File: src/rtl/axis_width_pkg.sv
// rtl/axis_width_pkg.sv - shared helpers and constants for the AXI-Stream width converters
package axis_width_pkg;

    localparam int STAT_WIDTH = 32;

    // Ceiling log2; clog2(1) is 0.
    function automatic int clog2(input int n);
        int r;
        r = 0;
        while ((1 << r) < n) begin
            r = r + 1;
        end
        return r;
    endfunction

    // Width of a slice index; never narrower than one bit so DIVISOR=1 still has a register.
    function automatic int idx_width(input int n);
        int w;
        w = clog2(n);
        return (w < 1) ? 1 : w;
    endfunction

endpackage

File: src/rtl/axis_width_downsizer_stats.sv
// rtl/axis_width_downsizer_stats.sv - narrow-side packet and beat counters for the downsizer
module axis_width_downsizer_stats
    import axis_width_pkg::*;
(
    input  logic                  clk,
    input  logic                  reset,
    input  logic                  m_axis_tvalid,
    input  logic                  m_axis_tready,
    input  logic                  m_axis_tlast,
    output logic [STAT_WIDTH-1:0] stat_pkt_count,
    output logic [STAT_WIDTH-1:0] stat_beat_count
);

    logic beat_fire;

    assign beat_fire = m_axis_tvalid && m_axis_tready;

    // Count every narrow handshake, and those closing a packet; both wrap naturally.
    always_ff @(posedge clk or posedge reset) begin
        if (reset) begin
            stat_pkt_count  <= '0;
            stat_beat_count <= '0;
        end else if (beat_fire) begin
            stat_beat_count <= stat_beat_count + 1'b1;
            if (m_axis_tlast) begin
                stat_pkt_count <= stat_pkt_count + 1'b1;
            end
        end
    end

endmodule

File: src/rtl/axis_width_downsizer.sv
// rtl/axis_width_downsizer.sv - registered AXI-Stream wide-to-narrow converter; WIDTH_DOWNSIZER_STATS_EN adds counters
module axis_width_downsizer
    import axis_width_pkg::*;
#(
    parameter int OUTPUT_WIDTH = 64,
    parameter int DIVISOR      = 4,
    parameter int USER_WIDTH   = 1
) (
    input  logic                             clk,
    input  logic                             reset,
    input  logic [OUTPUT_WIDTH*DIVISOR-1:0]  s_axis_tdata,
    input  logic [OUTPUT_WIDTH*DIVISOR/8-1:0] s_axis_tkeep,
    input  logic [USER_WIDTH-1:0]            s_axis_tuser,
    input  logic                             s_axis_tlast,
    input  logic                             s_axis_tvalid,
    output logic                             s_axis_tready,
    output logic [OUTPUT_WIDTH-1:0]          m_axis_tdata,
    output logic [OUTPUT_WIDTH/8-1:0]        m_axis_tkeep,
    output logic [USER_WIDTH-1:0]            m_axis_tuser,
    output logic                             m_axis_tlast,
    output logic                             m_axis_tvalid,
    input  logic                             m_axis_tready
`ifdef WIDTH_DOWNSIZER_STATS_EN
    ,
    output logic [STAT_WIDTH-1:0]            stat_pkt_count,
    output logic [STAT_WIDTH-1:0]            stat_beat_count
`endif
);

    localparam int IN_W  = OUTPUT_WIDTH * DIVISOR;
    localparam int IN_KW = IN_W / 8;
    localparam int KW    = OUTPUT_WIDTH / 8;
    localparam int IW    = idx_width(DIVISOR);
    localparam logic [IW-1:0] LAST_IDX = IW'(DIVISOR - 1);

    logic                    buf_valid;
    logic [IN_W-1:0]         buf_data;
    logic [IN_KW-1:0]        buf_keep;
    logic [USER_WIDTH-1:0]   buf_user;
    logic                    buf_last;
    logic [IW-1:0]           idx;

    logic [OUTPUT_WIDTH-1:0] slice_data;
    logic [KW-1:0]           slice_keep;
    logic                    next_empty;
    logic                    last_slice;
    logic                    tlast_int;
    logic                    final_slice;
    logic                    accept;
    logic                    m_fire;

    // Select the current slice and look ahead at the first keep bit of the following slice.
    always_comb begin
        slice_data = '0;
        slice_keep = '0;
        next_empty = 1'b0;
        for (int i = 0; i < DIVISOR; i++) begin
            if (idx == IW'(i)) begin
                slice_data = buf_data[i*OUTPUT_WIDTH +: OUTPUT_WIDTH];
                slice_keep = buf_keep[i*KW +: KW];
            end
        end
        for (int i = 0; i < DIVISOR - 1; i++) begin
            if (idx == IW'(i)) begin
                next_empty = (buf_keep[(i+1)*KW] == 1'b0);
            end
        end
    end

    assign last_slice  = (idx == LAST_IDX);
    assign tlast_int   = buf_last && (last_slice || next_empty);
    assign final_slice = last_slice || tlast_int;

    // A new wide beat may load in the same cycle the held beat's final slice leaves.
    assign s_axis_tready = !reset && (!buf_valid || (m_axis_tready && final_slice));
    assign accept        = s_axis_tvalid && s_axis_tready;
    assign m_fire        = buf_valid && m_axis_tready;

    assign m_axis_tvalid = buf_valid;
    assign m_axis_tdata  = slice_data;
    assign m_axis_tkeep  = slice_keep;
    assign m_axis_tuser  = buf_user;
    assign m_axis_tlast  = tlast_int;

    // Holding register: load on accept, otherwise step through slices and drain on the final one.
    always_ff @(posedge clk or posedge reset) begin
        if (reset) begin
            buf_valid <= 1'b0;
            buf_data  <= '0;
            buf_keep  <= '0;
            buf_user  <= '0;
            buf_last  <= 1'b0;
            idx       <= '0;
        end else if (accept) begin
            buf_valid <= 1'b1;
            buf_data  <= s_axis_tdata;
            buf_keep  <= s_axis_tkeep;
            buf_user  <= s_axis_tuser;
            buf_last  <= s_axis_tlast;
            idx       <= '0;
        end else if (m_fire) begin
            if (final_slice) begin
                buf_valid <= 1'b0;
                idx       <= '0;
            end else begin
                idx <= idx + 1'b1;
            end
        end
    end

`ifdef WIDTH_DOWNSIZER_STATS_EN
    axis_width_downsizer_stats u_stats (
        .clk             (clk),
        .reset           (reset),
        .m_axis_tvalid   (buf_valid),
        .m_axis_tready   (m_axis_tready),
        .m_axis_tlast    (tlast_int),
        .stat_pkt_count  (stat_pkt_count),
        .stat_beat_count (stat_beat_count)
    );
`endif

endmodule

File: config.mk
export PLATFORM = asap7
export DESIGN_NAME = axis_width_downsizer
export DESIGN_NICKNAME = d
export VERILOG_FILES = /design/src/rtl/axis_width_pkg.sv /design/src/rtl/axis_width_downsizer_stats.sv /design/src/rtl/axis_width_downsizer.sv
export SDC_FILE = /design/constraint.sdc
export NUM_CORES = 1
export LEC_CHECK = 0
export BUFFER_PORTS_ARGS = -buffer_cell BUFx2_ASAP7_75t_R
export CORE_AREA = 1 1 23.8 24
export CORNER = TC
export CTS_CLUSTER_SIZE = 24
export DETAILED_ROUTE_END_ITERATION = 7
export DIE_AREA = 0 0 24.8 25
export PLACE_DENSITY = 0.71
export SKIP_LAST_GASP = 1
export SYNTH_ARGS = -nofsm -noshare
export SYNTH_HDL_FRONTEND = slang
export SYNTH_SLANG_ARGS = --single-unit
File: constraint.sdc
# times in ps, capacitances in fF
create_clock -name clk -period 1150 [get_ports clk]
set_input_delay 115 -clock clk [delete_from_list [all_inputs] [get_ports clk]]
set_output_delay 115 -clock clk [all_outputs]
set_load 2 [all_outputs]
Word level (Yosys, flattened, before mapping)
Cells that the tools add are included.

operators by class
  bitwise gates (word level) = 3
  muxes and demuxes = 17
  reduce and logical (&&, ||, !) cells = 14
  multiply operators = 0
  equality and inequality tests = 3
  magnitude comparators = 0
  shift operators = 0
  div/mod/pow operators = 0
  add/sub/neg operators = 1

operators with widths
  kind                 count
  $mux 64              4
  $mux 8               4
  $mux 1               6
  $mux 2               3
  $logic_and 1x1->1    5
  $eq 2x2->1 const B   2
  $reduce_bool 2->1    2
  $logic_or 1x1->1     3
  $not 1->1            3
  $add 2x1->2 const B  1
  $eq 2x1->1 const B   1
  $logic_not 1->1      2
  $logic_not 2->1      1
  $reduce_and 2->1     1

word-level totals
  latch bits = 0
  memories = 0
  bits in writable memories = 0
  logic and storage cells = 44
  output and inout bits = 76
  memory bits (read-only) = 0
  register bits after elaboration = 293
  input port bits = 294

Logic depth before layout (Yosys ltp)
Gate-level depths: netlist of the first run.

  depth in word-level cells = 13
  gate-level depth with buffers = 8
  depth with buffers taken out = 5

Worst setup path after synthesis of the first run
No wires, ideal clock.

  kind = in2reg
  start point = input port reset
  end point = register buf_data[215]
  arrival = 1,286.9 ps
  cell stages on the path = 6
  setup slack = -155.7 ps
  required time = 1,131.2 ps
  buffers on the path = 3
  setup time = 18.8 ps
  path through = INVx1 -> AND4x1 -> BUFx3 -> BUFx12f -> BUFx3 -> OA22x2

on the way
  cells in the longest elaborated chain, start to end = 3

ends and longest elaborated chain
  item                       line                        source
  start: declaration         axis_width_downsizer.sv:10  input logic reset,
  $logic_not 1->1 (no line)  --
  $logic_and 1x1->1          axis_width_downsizer.sv:75  assign s_axis_tready = !reset && (!buf_valid || (m_axis_tready && final_slice));
  $logic_and 1x1->1          axis_width_downsizer.sv:76  assign accept = s_axis_tvalid && s_axis_tready;
  end signal: assignment     axis_width_downsizer.sv:96  buf_data <= s_axis_tdata;
  end: declaration           axis_width_downsizer.sv:37  logic [IN_W-1:0] buf_data;

Every way passes these cells.
A chain may end at the register's enable or synchronous reset.

Worst setup path in the final report of the first run
  start point = register idx[0]
  end point = register buf_data[113]

on the way
  cells in the longest elaborated chain, start to end = 11
  elaborated cells between the ends (all ways) = 14
  classes of those cells = eq/ne: 3; mux: 3; reduce/logical: 8

ends and longest elaborated chain
  item                      line                         source
  start: declaration        axis_width_downsizer.sv:41   logic [IW-1:0] idx;
  start signal: assignment  axis_width_downsizer.sv:106  idx <= idx + 1'b1;
  $logic_not 2->1           axis_width_downsizer.sv:64   if (idx == IW'(i)) begin
  $mux 1 (3 in a row)       axis_width_downsizer.sv:64
  $logic_or 1x1->1          axis_width_downsizer.sv:71   assign tlast_int = buf_last && (last_slice || next_empty);
  $logic_and 1x1->1         axis_width_downsizer.sv:71
  $logic_or 1x1->1 (*)      axis_width_downsizer.sv:72   assign final_slice = last_slice || tlast_int;
  $logic_and 1x1->1 (*)     axis_width_downsizer.sv:75
  $logic_or 1x1->1 (*)      axis_width_downsizer.sv:75
  $logic_and 1x1->1 (*)     axis_width_downsizer.sv:75
  $logic_and 1x1->1 (*)     axis_width_downsizer.sv:76

Every way passes the cells marked *; elsewhere a longest branch is shown, timed or not.

==> flow_metrics.py, run 1 <==
metrics = {
    "worst_hold_path": {
        "hold_path.class": "input pin to register",
    },
    "worst_setup_path": {
        "critPathBufInv": 6,
        "cp.required_ps": 1225,
        "path_delay_family": "buffers and inverters",
        "crit_path_frequent_cell": "BUFx24",
        "worst_ep_arrival_time_ps": 839,
        "crit_type": "register to register",
        "crit_slowest_cell": "DFFASRHQNx1",
        "critical_path_peak_fanout": 96,
        "cp-end-kind": "register",
        "rrSetupSlack_ps": 386,
        "path_cells": "BUFx6f > BUFx6f > BUFx24 > AND3x1 > AO21x1 > AND3x1 > OAI21x1 > BUFx10 > BUFx24 > BUFx24 > OA22x2",
        "slowest_delay_ps": 72,
        "worst_setup_path_start_kind": "register",
    },
    "yosys": {
        "yosys_warnings": 1,
        "yosysSeqAreaShare": 0.480,
        "yosys-top-cells-area": "DFFASRHQNx1, OA22x2, NAND2x1, BUFx2, OA211x2",
        "synth-seq-cells": 293,
        "async_reset_ff_frac": 1.00,
        "syn_area_sq_um": 231,
        "post_synth.cell_area_avg_sq_um": 0.156,
        "synth_top_cell_area_share": 0.480,
        "netlist_instances": 1482,
        "synth.most_common_cell": "NAND2x1",
        "yosysUniqueCellTypes": 23,
        "synthTopCellsByCount": "NAND2x1, DFFASRHQNx1, OA22x2",
        "yosys.area.top_type": "DFFASRHQNx1",
        "synthFlopType": "DFFASRHQNx1",
    },
    "run_status": {
        "outcome": "finished, violations left",
        "failed_checks": "max-slew violations",
    },
    "die": {
        "initial_core_util": 0.449,
        "coreArea_sq_um": 516,
        "num_rows": 84,
        "die_h_microns": 25,
        "die_area_sq_um": 620,
        "io_pins": 370,
        "chipWidth_microns": 24.8,
    },
    "sta": {
        "max_freq_mhz": 1310,
        "rsz0062_at_grt": "no",
        "setup-tns-final_ps": 0,
        "slew_violations": 100,
        "relSlewSlack": -0.274,
        "setup_viol": 0,
        "finalHoldViolations": 0,
        "skew_ps": 10.3,
        "post-route-min-period_ps": 764,
        "worstMarginPinSlew_ps": 408,
        "period_share": 0.665,
    },
    "power_and_ir_drop": {
        "p_leak_nw": 185,
        "clkPwrFrac": 0.141,
        "p_seq_frac": 0.379,
        "power_density_nw_per_um2": 6050,
        "pwr-share-comb": 0.480,
        "switching_share": 0.352,
        "switching_power_w": 0.000589,
        "vdd_ir_drop_max_mv": 1.44,
        "p_int_w": 0.00109,
        "power_w": 0.00167,
    },
    "clocking": {
        "worstSkewPairLatency_ps": 90,
        "cts-hold-fix-buffers": 0,
        "cts.path.max_buffers": 3,
        "htree_levels": 1,
        "cts_root_buffer": "BUFx8",
        "cts_tree": "built",
        "cts_made_buffers": 18,
        "cts_sinks": 293,
        "cts.repair.resized": 0,
        "postCtsSetupRepairBufs": 0,
        "clk_pin_slew_ps": 20,
    },
    "routing": {
        "avgRoutedWirePerCell_microns": 2.56,
        "vias": 16649,
        "wl_m2_microns": 2020,
        "ant_nets": 0,
        "m4_length_microns": 690,
        "vias_per_cell": 7.51,
        "drc": 0,
        "wl_m3_microns": 2670,
        "first_iter_violations": 405,
        "firstDrtPassIters": 4,
        "drt_wl_total_microns": 5670,
    },
    "finish": {
        "final_net_count": 2333,
        "fill_cells": 2582,
        "num_antenna_cells": 0,
        "area_delta_synth_final_pct": 19.6,
        "drive_above_1_share": 0.421,
    },
    "place": {
        "dpl.hpwl_microns": 3640,
        "port_buffers": 369,
        "gp_congestion": 0.561,
    },
    "global_route": {
        "grt_pass1_vias": 15256,
        "grt_max_degree": 214,
        "overflow": 0,
        "grt_pass1_wl_microns": 8530,
        "grt.total_usage": 0.107,
    },
    "flow_run": {
        "maxCapViolations": 0,
    },
}
per-stage QoR:
step                utilization  std cells  hold slack, ps  cell area (sq um)  setup WS, ps
floorplan                     -       1774            75.8                244           358
global placement          0.518       2181            77.0                267           584
detailed placement        0.518       2181            76.9                267           584
CTS                       0.532       2212            44.5                274           497
global route              0.537       2218            41.1                277           414
finish                    0.537       2218            44.9                277           386
layout make-up:
type	instances	area (sq um)	share of cell area
clock buffers	28	7.01	0.0253
clock inverters	3	0.306	0.00111
inverters	80	3.67	0.0133
well taps	168	4.90	0.0177
repair buffers	389	31.4	0.114
multi-input cells	964	106	0.382
flip-flops and latches	293	111	0.401
tie cells	293	12.8	0.0463
state kept, by name, summed over array words and instances (netlist names):
signal and count:
m_axis_tuser 1, buf_last 1, buf_data 256, idx 2
m_axis_tvalid 1, buf_keep 32
routing by layer:
layer / share of wire / track usage
M7: 0 / 0
M5: 0.051 / 0.0319
M3: 0.47 / 0.210
M2: 0.36 / 0.253
M6: 0 / 0
M4: 0.12 / 0.0338
power by group through the flow:
stage	clock, W	sequential (W)	combinational, W
3_5_place_dp	0	0.000643	0.000796
5_1_grt	0.000248	0.000644	0.000841
3_3_place_gp	0	0.000641	0.000788
2_1_floorplan	0	0.000633	0.000653
4_1_cts	0.000239	0.000636	0.000798
6_report	0.000236	0.000635	0.000803
worst paths after layout:
kind	start	to	cells past startpoint
min reg2reg	buf_data[68]	buf_data[68]	2
max	idx[0]	buf_data[113]	11
min	s_axis_tdata[237]	buf_data[237]	2
max reg2reg	idx[0]	buf_data[113]	11
min in group asynchronous	reset	buf_data[81]	2
max in group asynchronous	reset	buf_data[235]	5
logic make-up after synthesis:
| logic type | after synthesis | synth area share |
|---|---|---|
| other | 1 | 0.000189 |
| AND/OR/NAND/NOR | 446 | 0.169 |
| buffers and inverters | 224 | 0.0632 |
| AO/OA/AOI/OAI | 518 | 0.288 |
| flip-flops | 293 | 0.480 |
placed cells by master (no fill, tap or decap), types with 7 or more instances in the layout:
master / n
AO21x1: 78
BUFx10: 7
BUFx16f: 16
BUFx2: 372
DFFASRHQNx1: 293
INVx1: 76
NAND2x1: 363
OA211x2: 73
OA22x2: 290
OAI21x1: 73
OR2x2: 72
TIEHIx1: 293
Power figures use the tool's default switching activity.
==> inputs of run 2 (changes only) <==
==> constraint.sdc (replaced) <==
# times in ps, capacitances in fF
create_clock -name clk -period 685 [get_ports clk]
set_input_delay 68.5 -clock clk [delete_from_list [all_inputs] [get_ports clk]]
set_output_delay 68.5 -clock clk [all_outputs]
set_load 2 [all_outputs]
==> run 2 against run 1 <==
The run now ends clean. Power is 69% higher. Clock skew is 0.90 ps lower. Register-to-register slack worse by 250 ps. Worst setup slack worse by 250 ps. Sequential share of layout area is 2.7 points lower. Sequential power is 69% higher. Combinational power is 72% higher. Cell count is 13% higher. First-iteration DRC count is 12% lower. Wire length is 3.2% higher. Core utilization is 3.8 points higher. Critical path depth is 4 lower.
==> flow_metrics.py, run 2 (synthesis gave the netlist of run 1 again) <==
metrics = {
    "run_status": {
        "outcome": "complete, no violations",
    },
    "finish": {
        "final_net_count": 2614,
        "num_antenna_cells": 0,
        "area_delta_synth_final_pct": 28.2,
        "largest_reg_flops": 256,
        "mostFrequentLayoutCell": "BUFx2",
        "reg_top3": "buf_data: 256 flops, buf_keep: 32 flops, idx: 2 flops",
        "final_cell_mix": "BUFx2, NAND2x1, DFFASRHQNx1, TIEHIx1, OA22x2",
        "largest_register": "buf_data",
        "drive_above_1_share": 0.491,
    },
    "power_and_ir_drop": {
        "switching_share": 0.354,
        "p_seq_frac": 0.376,
        "power_density_nw_per_um2": 9560,
        "p_leak_nw": 204,
        "vdd_ir_drop_max_mv": 2.70,
        "pwr-share-comb": 0.485,
        "p_int_w": 0.00183,
        "clkPwrFrac": 0.139,
        "switching_power_w": 0.00100,
    },
    "sta": {
        "relSlewSlack": 0.151,
        "setup-tns-final_ps": 0,
        "post-route-min-period_ps": 553,
        "slew_violations": 0,
        "skew_ps": 9.44,
        "worst_slack_ps": 132,
        "max_freq_mhz": 1810,
        "hold_ws_ps": 4.04,
        "rsz0062_at_grt": "no",
        "period_share": 0.807,
        "finalHoldViolations": 0,
        "setup_viol": 0,
        "worstMarginPinSlew_ps": 272,
    },
    "global_route": {
        "grt_pass1_wl_microns": 8930,
        "m3_usage": 0.215,
        "grt.total_usage": 0.110,
        "grt_pass1_vias": 16417,
        "busiest_layer": "M2",
        "grt_max_degree": 156,
        "use_m4": 0.0306,
        "overflow": 0,
        "gr-usage-m2": 0.264,
    },
    "clocking": {
        "cts_made_buffers": 18,
        "cts_tree": "built",
        "clk_pin_slew_ps": 18,
        "cts-hold-fix-buffers": 192,
        "cts_sinks": 293,
        "postCtsSetupRepairBufs": 0,
        "cts.repair.resized": 0,
        "worstSkewPairLatency_ps": 89,
        "htree_levels": 1,
        "cts_root_buffer": "BUFx8",
        "cts.path.max_buffers": 3,
    },
    "place": {
        "dpl.hpwl_microns": 3740,
        "dp_slack_ps": 181,
        "gp_congestion": 0.573,
        "port_buffers": 369,
    },
    "die": {
        "coreArea_sq_um": 516,
        "die_area_sq_um": 620,
        "io_pins": 370,
        "chipWidth_microns": 24.8,
        "die_h_microns": 25,
        "initial_core_util": 0.449,
        "num_rows": 84,
    },
    "worst_setup_path": {
        "cp.required_ps": 617,
        "worst_setup_path_start_kind": "register",
        "path_cells": "BUFx6f > BUFx6f > BUFx24 > NAND2x1 > OA211x2 > AO21x1 > BUFx2",
        "crit_path_frequent_cell": "BUFx6f",
        "path_delay_family": "buffers and inverters",
        "cp-end-kind": "output port",
        "critical_path_peak_fanout": 94,
        "crit_type": "register to output port",
        "slowest_delay_ps": 73,
        "critPathBufInv": 4,
        "crit_slowest_cell": "DFFASRHQNx1",
        "worst_ep_arrival_time_ps": 484,
    },
    "routing": {
        "vias": 17921,
        "drc": 0,
        "firstDrtPassIters": 4,
        "vias_per_cell": 7.17,
        "drt_wl_total_microns": 5850,
        "first_iter_violations": 357,
        "ant_nets": 0,
        "avgRoutedWirePerCell_microns": 2.34,
    },
    "worst_hold_path": {
        "hold_path.class": "input pin to register",
    },
    "flow_run": {
        "maxCapViolations": 0,
    },
}
[run 2: final cells by class]
type                       count  area, sq um
clock buffer                  26         6.74
clock inverter                 5        0.539
fill                        2508          219
inverter                      80         3.67
multi-input combinational    964          106
sequential                   293          111
tap                          168         4.90
tie                          293         12.8
timing repair buffer         670         51.3
[run 2: final timing paths]
kind,depth (start not counted),slack [ps],from,endpoint
max,7,132,idx[0],m_axis_tkeep[5]
min,2,4,s_axis_tdata[132],buf_data[132]
max reg2reg,9,139,idx[1],buf_data[105]
min reg2reg,2,77,buf_keep[12],buf_keep[12]
max in group asynchronous,4,466,reset,buf_keep[28]
min in group asynchronous,3,11,reset,buf_data[85]
[run 2: per-layer routing]
layer / share of wire / wire, microns
M5: 0.046 / 269
M2: 0.35 / 2050
M3: 0.48 / 2800
M6: 0 / 0
M4: 0.12 / 731
M7: 0 / 0
[run 2: power by group through the flow]
stage          clock [W]  combinational, W  sequential (W)
2_1_floorplan          0           0.00110         0.00106
3_5_place_dp           0           0.00134         0.00108
3_3_place_gp           0           0.00133         0.00107
6_report        0.000394           0.00138         0.00107
4_1_cts         0.000399           0.00136         0.00107
5_1_grt         0.000412           0.00144         0.00108
[run 2: metrics by stage]
step | total power [W] | cell area (sq um) | utilization | instances
after floorplan | 0.00216 | 244 | - | 1774
after global placement | 0.00240 | 268 | 0.520 | 2193
after detailed placement | 0.00242 | 268 | 0.520 | 2193
after CTS | 0.00283 | 289 | 0.561 | 2416
after global routing | 0.00294 | 297 | 0.576 | 2499
final | 0.00284 | 297 | 0.576 | 2499
==> inputs of run 3 (changes only) <==
--- a/config.mk
+++ b/config.mk
@@ -11,7 +11,7 @@
 export CTS_CLUSTER_SIZE = 24
 export DETAILED_ROUTE_END_ITERATION = 7
 export DIE_AREA = 0 0 24.8 25
-export PLACE_DENSITY = 0.71
+export PLACE_DENSITY = 0.68
 export SKIP_LAST_GASP = 1
 export SYNTH_ARGS = -nofsm -noshare
 export SYNTH_HDL_FRONTEND = slang
==> constraint.sdc (replaced) <==
# times in ps, capacitances in fF
create_clock -name clk -period 520 [get_ports clk]
set_input_delay 52 -clock clk [delete_from_list [all_inputs] [get_ports clk]]
set_output_delay 52 -clock clk [all_outputs]
set_load 2 [all_outputs]
==> run 3 against run 2 <==
The flow now finishes with violations (max-slew violations). Largest cell class unchanged. Cell count grew 6.9%. Core utilization grew 2.5 points. Via count grew 5.3%. Wire length grew 4.5%.
==> flow_metrics.py, run 3 (synthesis gave the netlist of run 1 again) <==
metrics = {
    "place": {
        "dp.cells": 2196,
        "gp_congestion": 0.560,
        "port_buffers": 369,
        "placed_area_sq_um": 269,
        "dpl.hpwl_microns": 3810,
    },
    "clocking": {
        "htree_levels": 1,
        "cts.repair.resized": 0,
        "cts_root_buffer": "BUFx8",
        "cts_tree": "built",
        "clk_pin_slew_ps": 16,
        "cts.path.max_buffers": 3,
        "worstSkewPairLatency_ps": 90,
        "cts_made_buffers": 18,
        "cts_sinks": 293,
    },
    "global_route": {
        "overflow": 0,
        "grt_pass1_vias": 17563,
        "grt.total_usage": 0.115,
        "grt_pass1_wl_microns": 9280,
        "grt_max_degree": 184,
    },
    "worst_hold_path": {
        "hold_path.class": "input pin to register",
        "min_from": "s_axis_tdata[103]",
    },
    "finish": {
        "drive_above_1_share": 0.526,
        "fill_cells": 2502,
        "instances_no_fill": 2671,
        "mostFrequentLayoutCell": "BUFx2",
        "final_cell_mix": "BUFx2, NAND2x1, DFFASRHQNx1, TIEHIx1, OA22x2",
        "area_delta_synth_final_pct": 33.7,
        "seq_area_sq_um": 111,
        "num_antenna_cells": 0,
        "largest_register": "buf_data",
        "largest_reg_flops": 256,
        "stdcell_area_sq_um": 310,
        "multi_input_area_sq_um": 106,
        "final_net_count": 2785,
        "final_util": 0.600,
        "reg_top3": "buf_data: 256 flops, buf_keep: 32 flops, idx: 2 flops",
    },
    "routing": {
        "firstDrtPassIters": 4,
        "vias_per_cell": 7.07,
        "drt_wl_total_microns": 6120,
        "m4_length_microns": 733,
        "wl_m3_microns": 3020,
        "avgRoutedWirePerCell_microns": 2.29,
        "wl_m2_microns": 2100,
        "vias": 18878,
        "drc": 0,
        "ant_nets": 0,
        "first_iter_violations": 417,
    },
    "worst_setup_path": {
        "cp-startpoint": "idx[0]",
        "critical_path_peak_fanout": 107,
        "cp.required_ps": 468,
        "crit_type": "register to output port",
        "worst_ep_arrival_time_ps": 449,
        "timing.rr.start": "idx[1]",
        "cp-end-kind": "output port",
        "worst_setup_path_start_kind": "register",
    },
    "sta": {
        "setup-tns-final_ps": 0,
        "post-route-min-period_ps": 501,
        "hold_ws_ps": 3.10,
        "period_share": 0.964,
        "slew_violations": 62,
        "relSlewSlack": -0.133,
        "setup_viol": 0,
        "max_freq_mhz": 2000,
        "skew_ps": 9.66,
        "finalHoldViolations": 0,
        "rsz0062_at_grt": "no",
        "worstMarginPinSlew_ps": 363,
    },
    "power_and_ir_drop": {
        "power_density_nw_per_um2": 12200,
        "p_leak_nw": 216,
        "vdd_ir_drop_max_mv": 4.06,
    },
    "die": {
        "chipWidth_microns": 24.8,
        "coreArea_sq_um": 516,
        "io_pins": 370,
        "num_rows": 84,
        "die_area_sq_um": 620,
        "initial_core_util": 0.449,
        "die_h_microns": 25,
    },
    "run_status": {
        "outcome": "finished, violations left",
        "failed_checks": "max-slew violations",
    },
    "flow_run": {
        "maxCapViolations": 0,
    },
}
[run 3: changes by cell type in the layout (fill, tap and decap cells not counted), sizes merged]
cell  change
BUF     +175
INV       -3
[run 3: stage by stage]
step           setup slack (ps)  power, W
2_1_floorplan              47.0   0.00284
3_5_place_dp                132   0.00319
4_1_cts                    61.4   0.00377
6_report                   18.8   0.00378
3_3_place_gp                134   0.00317
5_1_grt                    21.7   0.00391
[run 3: final timing paths]
path	to	slack, ps	cells after the start
setup reg to reg	buf_data[46]	30	7
setup / recovery	m_axis_tdata[47]	19	4
max in group asynchronous	buf_data[180]	272	6
hold reg to reg	buf_data[120]	77	2
min in group asynchronous	idx[1]	10	4
hold / removal	buf_data[103]	3	3
[run 3: timing repair]
item	CTS	global route
hold buffers	399	41
hold endpoints to repair	338	41
setup buffers	0	0
[run 3: layout make-up]
type                    instances  area share
clock buffers                  30      0.0236
clock inverters                 2    0.000518
inverters                      80      0.0119
multi-input cells             964       0.341
flip-flops and latches        293       0.359
well taps                     168      0.0158
tie cells                     293      0.0414
repair buffers                841       0.207
[run 3: worst max-delay path, stage by stage, from the launching register on]
cell,delay (ps)
DFFASRHQNx1,83
BUFx6f,44
OA211x2,86
AO21x1,27
BUFx2,24
[run 3: layer usage]
layer	global-route usage	vias to the layer above	part of all wire
M7	0	-	0
M6	0	0	0
M5	0.0268	0	0.043
M4	0.0298	245	0.12
M3	0.236	1391	0.49
M2	0.269	10392	0.34
M1	-	6850	-
[run 3: where the power goes]
part / internal [W] / switching (W) / total (W)
combinational: 0.00100 / 0.000843 / 0.00185
sequential: 0.00116 / 0.000250 / 0.00141
clock: 0.000290 / 0.000237 / 0.000527
total: 0.00245 / 0.00133 / 0.00378
